<file path="config.mk">
export PLATFORM = ihp-sg13g2
export DESIGN_NAME = sram_arbiter
export DESIGN_NICKNAME = d
export VERILOG_FILES = /design/src/rtl/sram_arb_pkg.sv /design/src/rtl/sram_pipe_tracker.sv /design/src/rtl/sram_arbiter.sv
export SDC_FILE = /design/constraint.sdc
export NUM_CORES = 1
export LEC_CHECK = 0
export BUFFER_PORTS_ARGS = -buffer_cell sg13g2_buf_2
export CORE_MARGIN = 30
export CORE_UTILIZATION = 48
export DETAILED_ROUTE_END_ITERATION = 12
export GPL_TIMING_DRIVEN = 0
export PLACE_DENSITY = 0.76
export SYNTH_ARGS = -nofsm -noshare
export SYNTH_HDL_FRONTEND = slang
export SYNTH_SLANG_ARGS = --single-unit
export TNS_END_PERCENT = 100
</file>
<file path="constraint.sdc">
create_clock -name clk -period 1.5 [get_ports clk]
set_input_delay 0.15 -clock clk [delete_from_list [all_inputs] [get_ports clk]]
set_output_delay 0.15 -clock clk [all_outputs]
set_load 0.005 [all_outputs]
</file>
<file path="src/rtl/sram_arb_pkg.sv">
// Shared definitions for the SRAM arbiter: default widths, port ids and
// the in-flight access record carried alongside the SRAM pipeline.
package sram_arb_pkg;

  localparam int DEF_ADDR_W  = 20;
  localparam int DEF_DATA_W  = 32;
  localparam int DEF_LATENCY = 2;

  localparam logic PORT_CPU = 1'b0;
  localparam logic PORT_LDR = 1'b1;

  // One accepted access travelling towards its data cycle
  typedef struct packed {
    logic                  valid;
    logic                  port;
    logic                  we;
    logic [DEF_DATA_W-1:0] wdata;
  } pipe_entry_t;

endpackage

</file>
<file path="src/rtl/sram_pipe_tracker.sv">
// Shift register that follows each accepted access from its address cycle
// to its data cycle, so write data and read responses line up with the SRAM.
module sram_pipe_tracker
  import sram_arb_pkg::*;
#(
  parameter int LATENCY = DEF_LATENCY
) (
  input  logic        clk,
  input  logic        reset,
  input  pipe_entry_t push_entry,
  output pipe_entry_t wr_entry,
  output pipe_entry_t rsp_entry
);

  pipe_entry_t stage [LATENCY+1];

  // Advance every cycle; reset drops everything still in flight
  always_ff @(posedge clk) begin
    if (reset) begin
      for (int i = 0; i <= LATENCY; i++) begin
        stage[i] <= '0;
      end
    end else begin
      stage[0] <= push_entry;
      for (int i = 1; i <= LATENCY; i++) begin
        stage[i] <= stage[i-1];
      end
    end
  end

  // Stage 0 is the address cycle, so the last stage is the SRAM data cycle:
  // writes drive ZD there and reads sample ZD at its closing edge.
  assign wr_entry  = stage[LATENCY];
  assign rsp_entry = stage[LATENCY];

endmodule

</file>
<file path="src/rtl/sram_arbiter.sv">
// Two-port arbiter in front of the ZBT SRAM: CPU and RS-232C loader share
// one access per cycle, round-robin on ties, with read data routed back to
// the requester that issued it.
module sram_arbiter
  import sram_arb_pkg::*;
#(
  parameter int ADDR_W  = DEF_ADDR_W,
  parameter int DATA_W  = DEF_DATA_W,
  parameter int LATENCY = DEF_LATENCY
) (
  input  logic              clk,
  input  logic              reset,
  input  logic              c_req,
  input  logic              c_we,
  input  logic [ADDR_W-1:0] c_addr,
  input  logic [DATA_W-1:0] c_wdata,
  output logic              c_gnt,
  output logic              c_rvalid,
  output logic [DATA_W-1:0] c_rdata,
  input  logic              l_req,
  input  logic              l_we,
  input  logic [ADDR_W-1:0] l_addr,
  input  logic [DATA_W-1:0] l_wdata,
  output logic              l_gnt,
  output logic              l_rvalid,
  output logic [DATA_W-1:0] l_rdata,
  output logic [ADDR_W-1:0] sram_addr,
  output logic              sram_ce_n,
  output logic              sram_we_n,
  output logic [DATA_W-1:0] sram_wdata,
  output logic              sram_oe,
  input  logic [DATA_W-1:0] sram_rdata
);

  logic              ldr_pri;
  logic              grant_c;
  logic              grant_l;
  logic              accept;
  logic [ADDR_W-1:0] acc_addr;
  pipe_entry_t       push_entry;
  pipe_entry_t       wr_entry;
  pipe_entry_t       rsp_entry;

  // Grant: a lone requester wins; on a tie ldr_pri picks the loader
  always_comb begin
    grant_c = 1'b0;
    grant_l = 1'b0;
    if (!reset) begin
      if (c_req && l_req) begin
        grant_l = ldr_pri;
        grant_c = ~ldr_pri;
      end else begin
        grant_c = c_req;
        grant_l = l_req;
      end
    end
  end

  assign accept = grant_c | grant_l;
  assign c_gnt  = grant_c;
  assign l_gnt  = grant_l;

  // Select the accepted request's fields for the address phase and pipeline
  always_comb begin
    push_entry = '0;
    acc_addr   = c_addr;
    if (grant_l) begin
      push_entry.valid = 1'b1;
      push_entry.port  = PORT_LDR;
      push_entry.we    = l_we;
      push_entry.wdata = l_wdata;
      acc_addr         = l_addr;
    end else if (grant_c) begin
      push_entry.valid = 1'b1;
      push_entry.port  = PORT_CPU;
      push_entry.we    = c_we;
      push_entry.wdata = c_wdata;
      acc_addr         = c_addr;
    end
  end

  // Round-robin pointer: after an accept the other port gets the next tie
  always_ff @(posedge clk) begin
    if (reset) begin
      ldr_pri <= 1'b1;
    end else if (accept) begin
      ldr_pri <= grant_c;
    end
  end

  // Address phase registers; idle cycles deselect but keep the last address
  always_ff @(posedge clk) begin
    if (reset) begin
      sram_addr <= '0;
      sram_ce_n <= 1'b1;
      sram_we_n <= 1'b1;
    end else if (accept) begin
      sram_addr <= acc_addr;
      sram_ce_n <= 1'b0;
      sram_we_n <= ~push_entry.we;
    end else begin
      sram_ce_n <= 1'b1;
      sram_we_n <= 1'b1;
    end
  end

  sram_pipe_tracker #(
    .LATENCY (LATENCY)
  ) u_tracker (
    .clk        (clk),
    .reset      (reset),
    .push_entry (push_entry),
    .wr_entry   (wr_entry),
    .rsp_entry  (rsp_entry)
  );

  assign sram_oe    = wr_entry.valid & wr_entry.we;
  assign sram_wdata = sram_oe ? wr_entry.wdata : '0;

  // Capture read data at the end of the data cycle and pulse the issuing port
  always_ff @(posedge clk) begin
    if (reset) begin
      c_rvalid <= 1'b0;
      l_rvalid <= 1'b0;
      c_rdata  <= '0;
      l_rdata  <= '0;
    end else begin
      c_rvalid <= 1'b0;
      l_rvalid <= 1'b0;
      if (rsp_entry.valid && !rsp_entry.we) begin
        if (rsp_entry.port == PORT_LDR) begin
          l_rvalid <= 1'b1;
          l_rdata  <= sram_rdata;
        end else begin
          c_rvalid <= 1'b1;
          c_rdata  <= sram_rdata;
        end
      end
    end
  end

endmodule

</file>
[Word-level counts from Yosys, hierarchy flattened]
Memory sizes are Yosys's and may differ from the RTL's.
Index checks and enable logic that the tools add are counted.
Widths: inputs -> output; s select.
Operators by class
  mux-type cells: 17
  bitwise logic cells: 10
  reduce and logical (&&, ||, !) cells: 7
Operators by type and width (number)
  $mux 35: 5
  $mux 32: 1
  $mux 20: 1
  $mux 1: 10
  $not 1->1: 5
  $or 1x1->1: 4
  $reduce_and 2->1: 2
  $reduce_or 2->1: 2
  $logic_and 1x1->1: 2
  $and 1x1->1: 1
  $logic_not 1->1: 1
Word-level totals
  flip-flop bits (word level): 89
  RAM bits: 105
  input bits: 142
  output and inout bits: 123
  word-level logic and storage cells: 43
  memories kept: 1
Memories
  u_tracker.stage: words 3, bits a word 35, rd ports 3, clocked after Yosys merged registers in 0, write ports 3, line sram_pipe_tracker.sv:15  | pipe_entry_t stage [LATENCY+1];

[Longest topological paths before layout]
Gate-level depths: netlist of the first run.
  depth after elaboration: 6
  mapped depth: 7
  mapped depth without buffers: 4

[Modules after synthesis]
Synthesis of the first run repeated with hierarchy kept, for this count alone.
Unflattened totals
  cell total of the unflattened synthesis: 896
  area total of the unflattened synthesis: 16765.0 µm²
Modules (own cells, without submodules)
  sram_arbiter: times used 1, cells an instance 603, area each 9603.6 µm²
  sram_pipe_tracker: times used 1, cells an instance 293, area each 7161.4 µm²

[Least setup slack after synthesis of the first run]
Ideal clock, no wire load.
  path kind: register to register
  start: reg ldr_pri
  end: reg sram_addr[0]
  library setup time: 121 ps
  data arrival time: 644 ps
  path slack: 735 ps
  stages on the path, launching flop included: 6
  buffers on the path: 2
  period minus slack after synthesis: 765 ps
  path through: dfrbpq_1 nand2b_1 buf_4 buf_2 and3_1 or3_1
On the way
  word-level cells in the longest chain between the ends: 4
  elaborated cells between the ends (all ways): 7
  classes of those cells: mux (5); bitwise (2)
Ends and longest elaborated chain
  start, declared: line sram_arbiter.sv:35  | logic ldr_pri;
  start signal, assigned: line sram_arbiter.sv:87  | ldr_pri <= grant_c;
  $not 1->1: line sram_arbiter.sv:51  | grant_c = ~ldr_pri;
  $mux 1: line sram_arbiter.sv:49  | if (c_req && l_req) begin
  $mux 1: line sram_arbiter.sv:48  | if (!reset) begin
  $or 1x1->1: line sram_arbiter.sv:59  | assign accept = grant_c | grant_l;
  end signal, assigned: line sram_arbiter.sv:98  | sram_addr <= acc_addr;
  end, declared: line sram_arbiter.sv:27  | output logic [ADDR_W-1:0] sram_addr,
Parallel ways exist; a longest one is shown, timed or not.
A chain may end at the register's enable or synchronous reset.

==> results of run 1 <==
## cells in the final DEF, fill, tap and decap left out
| master | n |
|---|---|
| a21oi_1 | 64 |
| a221oi_1 | 20 |
| a22oi_1 | 1 |
| and2_1 | 54 |
| and3_1 | 20 |
| buf_1 | 70 |
| buf_16 | 19 |
| buf_2 | 298 |
| buf_4 | 23 |
| buf_8 | 44 |
| dfrbpq_1 | 194 |
| dlygate4sd3_1 | 99 |
| inv_1 | 40 |
| nand2_1 | 33 |
| nand2_2 | 1 |
| nand2b_1 | 23 |
| nand3_1 | 65 |
| nand3b_1 | 33 |
| nor2_1 | 2 |
| nor2b_1 | 71 |
| nor2b_2 | 2 |
| nor3_1 | 1 |
| nor3_2 | 1 |
| o21ai_1 | 66 |
| or2_1 | 1 |
| or3_1 | 20 |
| tiehi | 194 |
## layer usage
metal | part of all wire [%] | vias up | GRT usage (%)
Metal5 | 0.12 | - | 0
Metal4 | 3.7 | 9 | 0.211
Metal3 | 41 | 237 | 14.1
Metal2 | 55 | 3396 | 24.3
Metal1 | - | 3961 | -
## worst min-delay path, stage by stage
cell and delay (ps):
buf_2 90, nor2_1 40, or2_1 100
## report_power, final
group	switching, mW	internal, mW	total (mW)
clock network	1.56	3.17	4.73
registers	0.0420	7.24	7.28
logic	0.398	0.505	0.903
total	2.00	10.9	12.9
## metrics by stage
stage               hold WS, ps  std cells  worst slack (ps)
floorplan                   219        980               735
detailed placement          247       1309               109
finish                     48.6       1459              77.6
global placement            247       1243               499
CTS                        30.4       1459              20.4
global route               29.2       1459             0.294
## registers in the layout, summed over array words and instances, names as in the netlist
name	flops
ldr_pri	1
c_rdata	32
u_tracker.stage	105
c_rvalid	1
sram_ce_n	1
sram_we_n	1
sram_addr	20
l_rvalid	1
l_rdata	32
## cell families after synthesis
| group | share of synthesized area, % |
|---|---|
| AOI/OAI and AO/OA | 9.59 |
| buffers and inverters | 8.17 |
| DFF | 61.6 |
| other | 0.0470 |
| and+or+nand+nor | 20.6 |
## path summary, 6_finish.rpt
path / start / endpoint / depth (start not counted) / slack [ps]
worst max-delay path: ldr_pri$_SDFFE_PP1P_ / u_tracker.stage[0][12]$_SDFF_PP0_ / 8 / 80
worst min-delay path: l_req / sram_ce_n$_SDFF_PP1_ / 3 / 50
worst max register to register: ldr_pri$_SDFFE_PP1P_ / u_tracker.stage[0][12]$_SDFF_PP0_ / 8 / 80
worst min register to register: u_tracker.stage[0][67]$_SDFF_PP0_ / u_tracker.stage[0][102]$_SDFF_PP0_ / 1 / 250
## final cells by class
cell class              instances  area (um^2)
clock buffers                  49         1500
clock inverters                 2         10.9
fillers                      1372         8950
tie cells                     194         1410
plain buffers                  76         1050
multi-input cells             478         4660
flip-flops and latches        194         9500
inverters                      38          207
repair buffers                428         4500
## what timing repair did
action | CTS | global route
resized for setup | 1 | 7
endpoints found under the setup margin | 8 | 34
endpoints found under the hold margin | 98 | 0
hold buffers | 99 | 0
==> results.md, run 1 <==
* Run status: finished, violations left
* Failing checks: fanout limit
* WL per Instance at 28.2 um
* Final WL at 41,100 um
* Final HPWL DP at 31,000 um
* First-pass GRT wire length at 60,500 um
* Residual DRC at 0
* Delay-heaviest family, CP: buffers and inverters
* Crit Path Class: reg2reg
* RSZ-0062 raised after global routing: no
* Netlist Area Pre-Place at 0.0154 mm^2
* Syn-to-layout area delta at 48.1%
* Synth top area cells: dfrbpq_1, nor2b_1, o21ai_1, nand3_1, a21oi_1
* WL Metal2 at 22,600 um
* Worst Path Arrival at 1670 ps
* Final nets at 1,601
* Seq/Total Area, Yosys at 61.6%
* Vias/cell at 5.21
* Clock skew at 7.20 ps
* Largest area contributor in the netlist: dfrbpq_1
* Clk buf depth at 3
* Crit path largest cell delay at 400 ps
* Placer congestion estimate at 0.581
* Post-CTS Setup Inserts at 0
* N_diodes at 0
* First DRT Iteration DRCs at 439
* Cell at the slowest stage of the critical path: dlygate4sd3_1
* CORE AREA at 0.0318 mm^2
* Setup TNS at 0 ps
* IO Count at 265
* Die Y at 239 um
* Cell Chain, Critical Path: nand2b_1, buf_4, nand2_2, buf_8, buf_16, buf_1, o21ai_1, dlygate4sd3_1
* Num rows at 47
* YS warnings at 2
* Reg clk slew, reported paths at 30 ps
* Pwr per Cell Area at 565 mW/mm^2
* Largest net degree at the start of global routing at 17
* Clock latency on the worst-skew pair at 370 ps
* Most frequent cell after synthesis: dfrbpq_1
* Clock root buffer: buf_8
* Metal4 WL post-DR at 1510 um
* Area share of the largest cell type after synthesis at 61.6%
* GRT Total Usage at 9.38%
* Final worst-path cycle share at 94.8%
* Critical Path Source Type: flop
* Gr ovfl total at 0
* Synth Register Bits at 194
* CP bufs+invs at 5
* CTS tree: built
* Width of the chip at 239 um
* Peak supply drop at 11,800 uV
* Post-layout util at 71.9%
* Total power after layout at 12.9 mW
* Min Tclk post-route at 1420 ps
* Worst setup EP type: flop
* Fin. Hold Viols at 0
* Final setup vio count at 0
* Cells after Synth at 787
* Metal3 wire length at 17,000 um
* Antenna violations before repair at 0
* Pleak at 753 nW
* DRT antenna net count at 0
* Initial core utilization at 48.5%
* Max-Cap Viols at 0
* Post-DP Area at 0.0197 mm^2
* Clk sinks at 194
* Fmax at 0.703 GHz
* Main synth FF type: dfrbpq_1
* Mapped Avg Cell Area at 19.6 um^2
* Relative slew slack at 90.3%
* Vias at 7,603
* Worst Tran Pin Value at 243 ps
* Post-synth top cells: dfrbpq_1, nor2b_1, o21ai_1, nand3_1, a21oi_1
* Share of layout cells above drive strength 1 at 26.6%
* IO buf count at 263
* Die Area at 0.0573 mm^2
* Vias in the first global route at 7,881
* Count of pins over their slew limit at 0
* Final Instance Area at 0.0229 mm^2
* Worst hold path class: in2reg
* Drt first pass iters at 4
* Max-fanout violation count at 1
* Total CTS buffers at 49
* # Taps at 0
* Synth cell types at 26
* Crit Path Max Fanout at 8
* Worst Path Required at 1750 ps
* # H-tree levels at 5
Power figures use the tool's default switching activity.
==> inputs of run 2 (changes only) <==
--- a/config.mk
+++ b/config.mk
@@ -10,8 +10,9 @@
 export CORE_UTILIZATION = 48
 export DETAILED_ROUTE_END_ITERATION = 12
 export GPL_TIMING_DRIVEN = 0
-export PLACE_DENSITY = 0.76
+export PLACE_DENSITY = 0.75
 export SYNTH_ARGS = -nofsm -noshare
 export SYNTH_HDL_FRONTEND = slang
+export SYNTH_HIERARCHICAL = 1
 export SYNTH_SLANG_ARGS = --single-unit
 export TNS_END_PERCENT = 100
==> run 2 against run 1 <==
Against the previous run:
- the flow still finishes with violations (fanout limit)
- clock power barely moved
- sequential share of layout area is 0.63 points lower
- clock skew grew 0.88 ps
- first-iteration DRC count is 8.4% higher
- total power is 0.87% lower
- highest routed layer unchanged
==> results.md, run 2 <==
* Run status: finished, violations left
* Failing checks: fanout limit
* Delay-heaviest family, CP: buffers and inverters
* Mapped Avg Cell Area at 19.1 um^2
* IO buf count at 263
* CP bufs+invs at 5
* Critical Path Source Type: flop
* Antenna violations before repair at 0
* RSZ-0062 raised after global routing: no
* Vias/cell at 5.09
* Clock latency on the worst-skew pair at 370 ps
* IO Count at 265
* Residual DRC at 0
* Cell Chain, Critical Path: nand2b_1, buf_4, nand2_2, buf_8, buf_16, buf_2, o21ai_1, dlygate4sd3_1, nor2b_1
* Max-Cap Viols at 0
* Die Area at 0.0603 mm^2
* Clk buf depth at 3
* Min-Delay Path Depth at 4
* Total CTS buffers at 49
* Syn-to-layout area delta at 40.4%
* Crit Path Class: reg2reg
* First-pass GRT wire length at 59,900 um
* Peak supply drop at 13,500 uV
* CORE AREA at 0.0343 mm^2
* Clk sinks at 194
* Worst Path Required at 1740 ps
* Final WL at 41,100 um
* # Taps at 0
* DRT antenna net count at 0
* Most common cell after layout, fill and taps aside: buf_2
* First DRT Iteration DRCs at 476
* Share of layout cells above drive strength 1 at 29.6%
* Largest net degree at the start of global routing at 17
* Cell at the slowest stage of the critical path: dlygate4sd3_1
* Largest register by flop count: u_tracker/stage
* Worst-case reg-to-reg path depth at 9
* WL per Instance at 27.6 um
* Fin. Hold Viols at 0
* Final HPWL DP at 32,800 um
* Cells after Synth at 863
* Final setup vio count at 0
* Die Y at 246 um
* # H-tree levels at 5
* Crit Path Max Fanout at 8
* Max-fanout violation count at 1
* Initial core utilization at 48.2%
* Netlist Area Pre-Place at 0.0165 mm^2
* Min Tclk post-route at 1400 ps
* Worst Tran Pin Value at 501 ps
* Worst Hold End: u_tracker/stage[0][1]$_SDFF_PP0_
* Gr ovfl total at 0
* CTS tree: built
* Largest registers: u_tracker/stage (105), c_rdata (32), l_rdata (32)
* Drt first pass iters at 4
* Crit path largest cell delay at 380 ps
* Most frequent cells in the layout: buf_2, dfrbpq_1, tiehi
* Relative slew slack at 80.0%
* YS warnings at 5
* Largest register FFs at 105
* Num rows at 49
* Vias at 7,589
* Fillers at 1,656
* R2r setup slk at 100 ps
* R2R Path Start: ldr_pri$_SDFFE_PP1P_
* Critical R2R Capture: u_tracker/stage[0][10]$_SDFF_PP0_
* Count of pins over their slew limit at 0
* Post-layout util at 67.6%
* Final worst-path cycle share at 93.0%
* Worst hold path class: in2reg
* Post-CTS Setup Inserts at 0
* Reg clk slew, reported paths at 30 ps
* Vias in the first global route at 7,794
* Clock skew at 8.08 ps
* WHS at 19.0 ps
* Worst setup EP type: flop
* Final nets at 1,633
* GRT Total Usage at 8.82%
* Pwr per Cell Area at 552 mW/mm^2
* Worst Path Arrival at 1640 ps
* Width of the chip at 246 um
* Pleak at 863 nW
* Clock root buffer: buf_8
* Fmax at 0.716 GHz
* Min-delay src: c_wdata[1]
* Placer congestion estimate at 0.584
* N_diodes at 0
## run 2: changes by cell type in the layout (fill, tap and decap cells not counted), sizes merged
cell         change
dlygate4sd3     -46
buf             +44
nor2b           +35
inv              -1
## run 2: worst register-to-register path: cells and delay by family (launching register included)
family | cells | stage delay [ps]
buf+inv | 5 | 780
flops | 1 | 190
compound gates | 1 | 90
simple gates | 3 | 230
## run 2: timing repair
| item | 4_1_cts | 5_1_grt |
|---|---|---|
| hold endpoints to repair | 85 | 1 |
| endpoints found under the setup margin | 24 | 21 |
| gates resized for setup | 1 | 8 |
| hold buffers | 52 | 1 |
## run 2: how the worst max path moves through the flow
| stage | end | startpoint | depth (start not counted) | slack, ps |
|---|---|---|---|---|
| final | u_tracker/stage[0][10]$_SDFF_PP0_ | ldr_pri$_SDFFE_PP1P_ | 9 | 100 |
| after global routing | u_tracker/stage[0][10]$_SDFF_PP0_ | ldr_pri$_SDFFE_PP1P_ | 9 | 3 |
| after CTS | sram_wdata[3] | u_tracker/stage[0][102]$_SDFF_PP0_ | 6 | 20 |
| after detailed placement | c_rdata[7]$_SDFFE_PP0P_ | reset | 9 | -120 |
| after global placement | u_tracker/stage[0][29]$_SDFF_PP0_ | l_req | 8 | 390 |
| after floorplan | u_tracker/stage[0][10]$_SDFF_PP0_ | reset | 8 | 650 |
## run 2: metrics by stage
stage	setup slack, ps	cell area [um^2]	instances	power (mW)	TNS (ps)
after detailed placement	-117	20800	1388	8.02	-1730
after CTS	15.8	23200	1490	12.8	0
after global placement	393	20300	1318	7.97	0
after global routing	2.54	23200	1491	13.1	0
final	104	23200	1491	12.8	0
after floorplan	647	17900	1055	7.69	0
## run 2: routing by layer
metal	GRT usage [%]	vias to the layer above	wire length [um]
Metal1	-	4055	-
Metal2	22.8	3333	22600
Metal3	13.1	199	17000
Metal4	0.461	2	1540
Metal5	0	-	4
## run 2: where the power goes
part | switching [mW] | internal (mW)
combinational | 0.385 | 0.470
sequential | 0.0322 | 7.18
clock | 1.57 | 3.17
total | 1.99 | 10.8
## run 2: cell type report
| type | count | area (um^2) | share of cell area (%) |
|---|---|---|---|
| Clock inverter | 2 | 10.9 | 0.0469 |
| Tie cell | 194 | 1410 | 6.07 |
| Timing Repair Buffer | 386 | 3780 | 16.3 |
| Sequential cell | 194 | 9500 | 41.0 |
| Multi-Input combinational cell | 513 | 5170 | 22.3 |
| Inverter | 37 | 201 | 0.868 |
| Buffer | 116 | 1630 | 7.04 |
| Clock buffer | 49 | 1500 | 6.48 |
==> inputs of run 3 (changes only) <==
--- a/config.mk
+++ b/config.mk
@@ -8,6 +8,7 @@
 export BUFFER_PORTS_ARGS = -buffer_cell sg13g2_buf_2
 export CORE_MARGIN = 30
 export CORE_UTILIZATION = 48
+export CTS_BUF_LIST = sg13g2_buf_8
 export DETAILED_ROUTE_END_ITERATION = 12
 export GPL_TIMING_DRIVEN = 0
 export PLACE_DENSITY = 0.75
==> run 3 against run 2 <==
Against the previous run:
- the flow still finishes with violations (fanout limit)
- highest routed layer unchanged
- global-route usage decreased by 0.32 points
- sequential power is essentially flat
- register-to-register slack improved by 20 ps
- first-iteration DRC count down 15%
- die area is the same
- final cell count fell by 3.6%
- clock skew increased by 0.74 ps
- worst hold slack better by 2.4 ps
- critical path depth fell by 1
- via count decreased by 3.8%
==> results.md, run 3 (synthesis gave the netlist of run 2 again) <==
* Run status: finished, violations left
* Failing checks: fanout limit
* Fmax at 0.727 GHz
* Vias at 7,301
* Total CTS buffers at 49
* Final nets at 1,580
* IO buf count at 263
* Worst Tran Pin Value at 506 ps
* Count of pins over their slew limit at 0
* Min Tclk post-route at 1380 ps
* Delay-heaviest family, CP: buffers and inverters
* Initial core utilization at 48.2%
* WL Metal2 at 21,900 um
* Fin. Hold Viols at 0
* Die Y at 246 um
* Num rows at 49
* Final HPWL DP at 32,800 um
* First DRT Iteration DRCs at 403
* Final worst-path cycle share at 91.7%
* Crit Path Class: reg2reg
* Cell at the slowest stage of the critical path: buf_1
* Clk sinks at 194
* Gr ovfl total at 0
* Placed instance count at 1,388
* RSZ-0062 raised after global routing: no
* Top sig layer: Metal5
* Largest register by flop count: u_tracker/stage
* Metal4 WL post-DR at 1120 um
* DRT antenna net count at 0
* Drt first pass iters at 4
* # H-tree levels at 5
* Vias/cell at 5.08
* Pleak at 905 nW
* IO Count at 265
* Largest register FFs at 105
* Most frequent cells in the layout: buf_2, dfrbpq_1, tiehi
* Worst Path Arrival at 1550 ps
* Syn-to-layout area delta at 33.0%
* Metal3 wire length at 16,800 um
* N_diodes at 0
* First-pass GRT wire length at 57,700 um
* Antenna violations before repair at 0
* Max-Cap Viols at 0
* Worst hold path class: in2reg
* Die Area at 0.0603 mm^2
* CORE AREA at 0.0343 mm^2
* Clock root buffer: buf_8
* Vias in the first global route at 7,524
* Critical Path Source Type: flop
* Residual DRC at 0
* CTS tree: built
* # Taps at 0
* Clock skew at 8.82 ps
* Crit path largest cell delay at 210 ps
* Reg clk slew, reported paths at 30 ps
* Placer congestion estimate at 0.584
* Largest net degree at the start of global routing at 17
* Critical path's most frequent cell: buf_1
* Worst Path Required at 1680 ps
* Final setup vio count at 0
* Pwr per Cell Area at 536 mW/mm^2
* Non-filler cells, final at 1,438
* Final WL at 39,800 um
* Most common cell after layout, fill and taps aside: buf_2
* Cell Chain, Critical Path: buf_1, nor2b_2, buf_8, buf_1, buf_4, buf_1, nand3_1, a21oi_1
* Peak supply drop at 14,600 uV
* Total power after layout at 11.8 mW
* CP bufs+invs at 5
* Max-fanout violation count at 1
* WL per Instance at 27.7 um
* Share of layout cells above drive strength 1 at 30.2%
* Post-layout util at 64.0%
* Worst setup EP type: flop
* GRT Total Usage at 8.50%
* Clk buf depth at 3
* Fillers at 1,771
* Width of the chip at 246 um
* Crit Path Max Fanout at 8
* Largest registers: u_tracker/stage (105), c_rdata (32), l_rdata (32)
* Relative slew slack at 79.8%
* Clock latency on the worst-skew pair at 300 ps
run 3: layout make-up:
| class | instances | area (um^2) | area share [%] |
|---|---|---|---|
| Timing Repair Buffer | 333 | 2890 | 13.2 |
| Tie cell | 194 | 1410 | 6.41 |
| Multi-Input combinational cell | 513 | 5170 | 23.5 |
| Sequential cell | 194 | 9500 | 43.2 |
| Clock inverter | 2 | 10.9 | 0.0495 |
| Inverter | 37 | 201 | 0.917 |
| Clock buffer | 49 | 1160 | 5.26 |
| Buffer | 116 | 1630 | 7.44 |
run 3: path summary, 6_finish.rpt:
check                                           from  slack (ps)                                 to  depth (start not counted)
setup reg to reg  u_tracker/stage[0][104]$_SDFF_PP0_         120           l_rdata[17]$_SDFFE_PP0P_                          8
setup / recovery  u_tracker/stage[0][104]$_SDFF_PP0_         120           l_rdata[17]$_SDFFE_PP0P_                          8
hold reg to reg     u_tracker/stage[0][6]$_SDFF_PP0_         250  u_tracker/stage[0][41]$_SDFF_PP0_                          1
hold / removal                                  l_we          20               sram_we_n$_SDFF_PP1_                          2
run 3: per-layer routing:
layer | GRT usage (%) | vias up
Metal2 | 21.7 | 3184
Metal5 | 0 | -
Metal4 | 0.326 | 2
Metal1 | - | 3952
Metal3 | 13.0 | 163
run 3: worst reg2reg max path, stage by stage (launching register included):
cell and delay [ps]:
dfrbpq_1 170, buf_1 90, nor2b_2 120, buf_8 80, buf_1 210, buf_4 180
buf_1 180, nand3_1 130, a21oi_1 80
run 3: power breakdown:
part / switching (mW) / internal, mW / total, mW
logic: 0.365 / 0.393 / 0.758
clock network: 1.43 / 2.40 / 3.82
registers: 0.0319 / 7.18 / 7.21
run 3: repair_timing:
action / CTS / global route
hold buffers: 0 / 0
gates resized for setup: 0 / 1
setup buffers: 0 / 0
setup endpoints to repair: 9 / 15
run 3: stage by stage:
stage	cell area, um^2	setup WS (ps)	TNS [ps]	hold slack (ps)
CTS	22000	25.0	0	3.71
floorplan	17900	647	0	219
global placement	20300	393	0	247
global route	22000	4.40	0	7.83
finish	22000	124	0	21.4
detailed placement	20800	-117	-1730	248
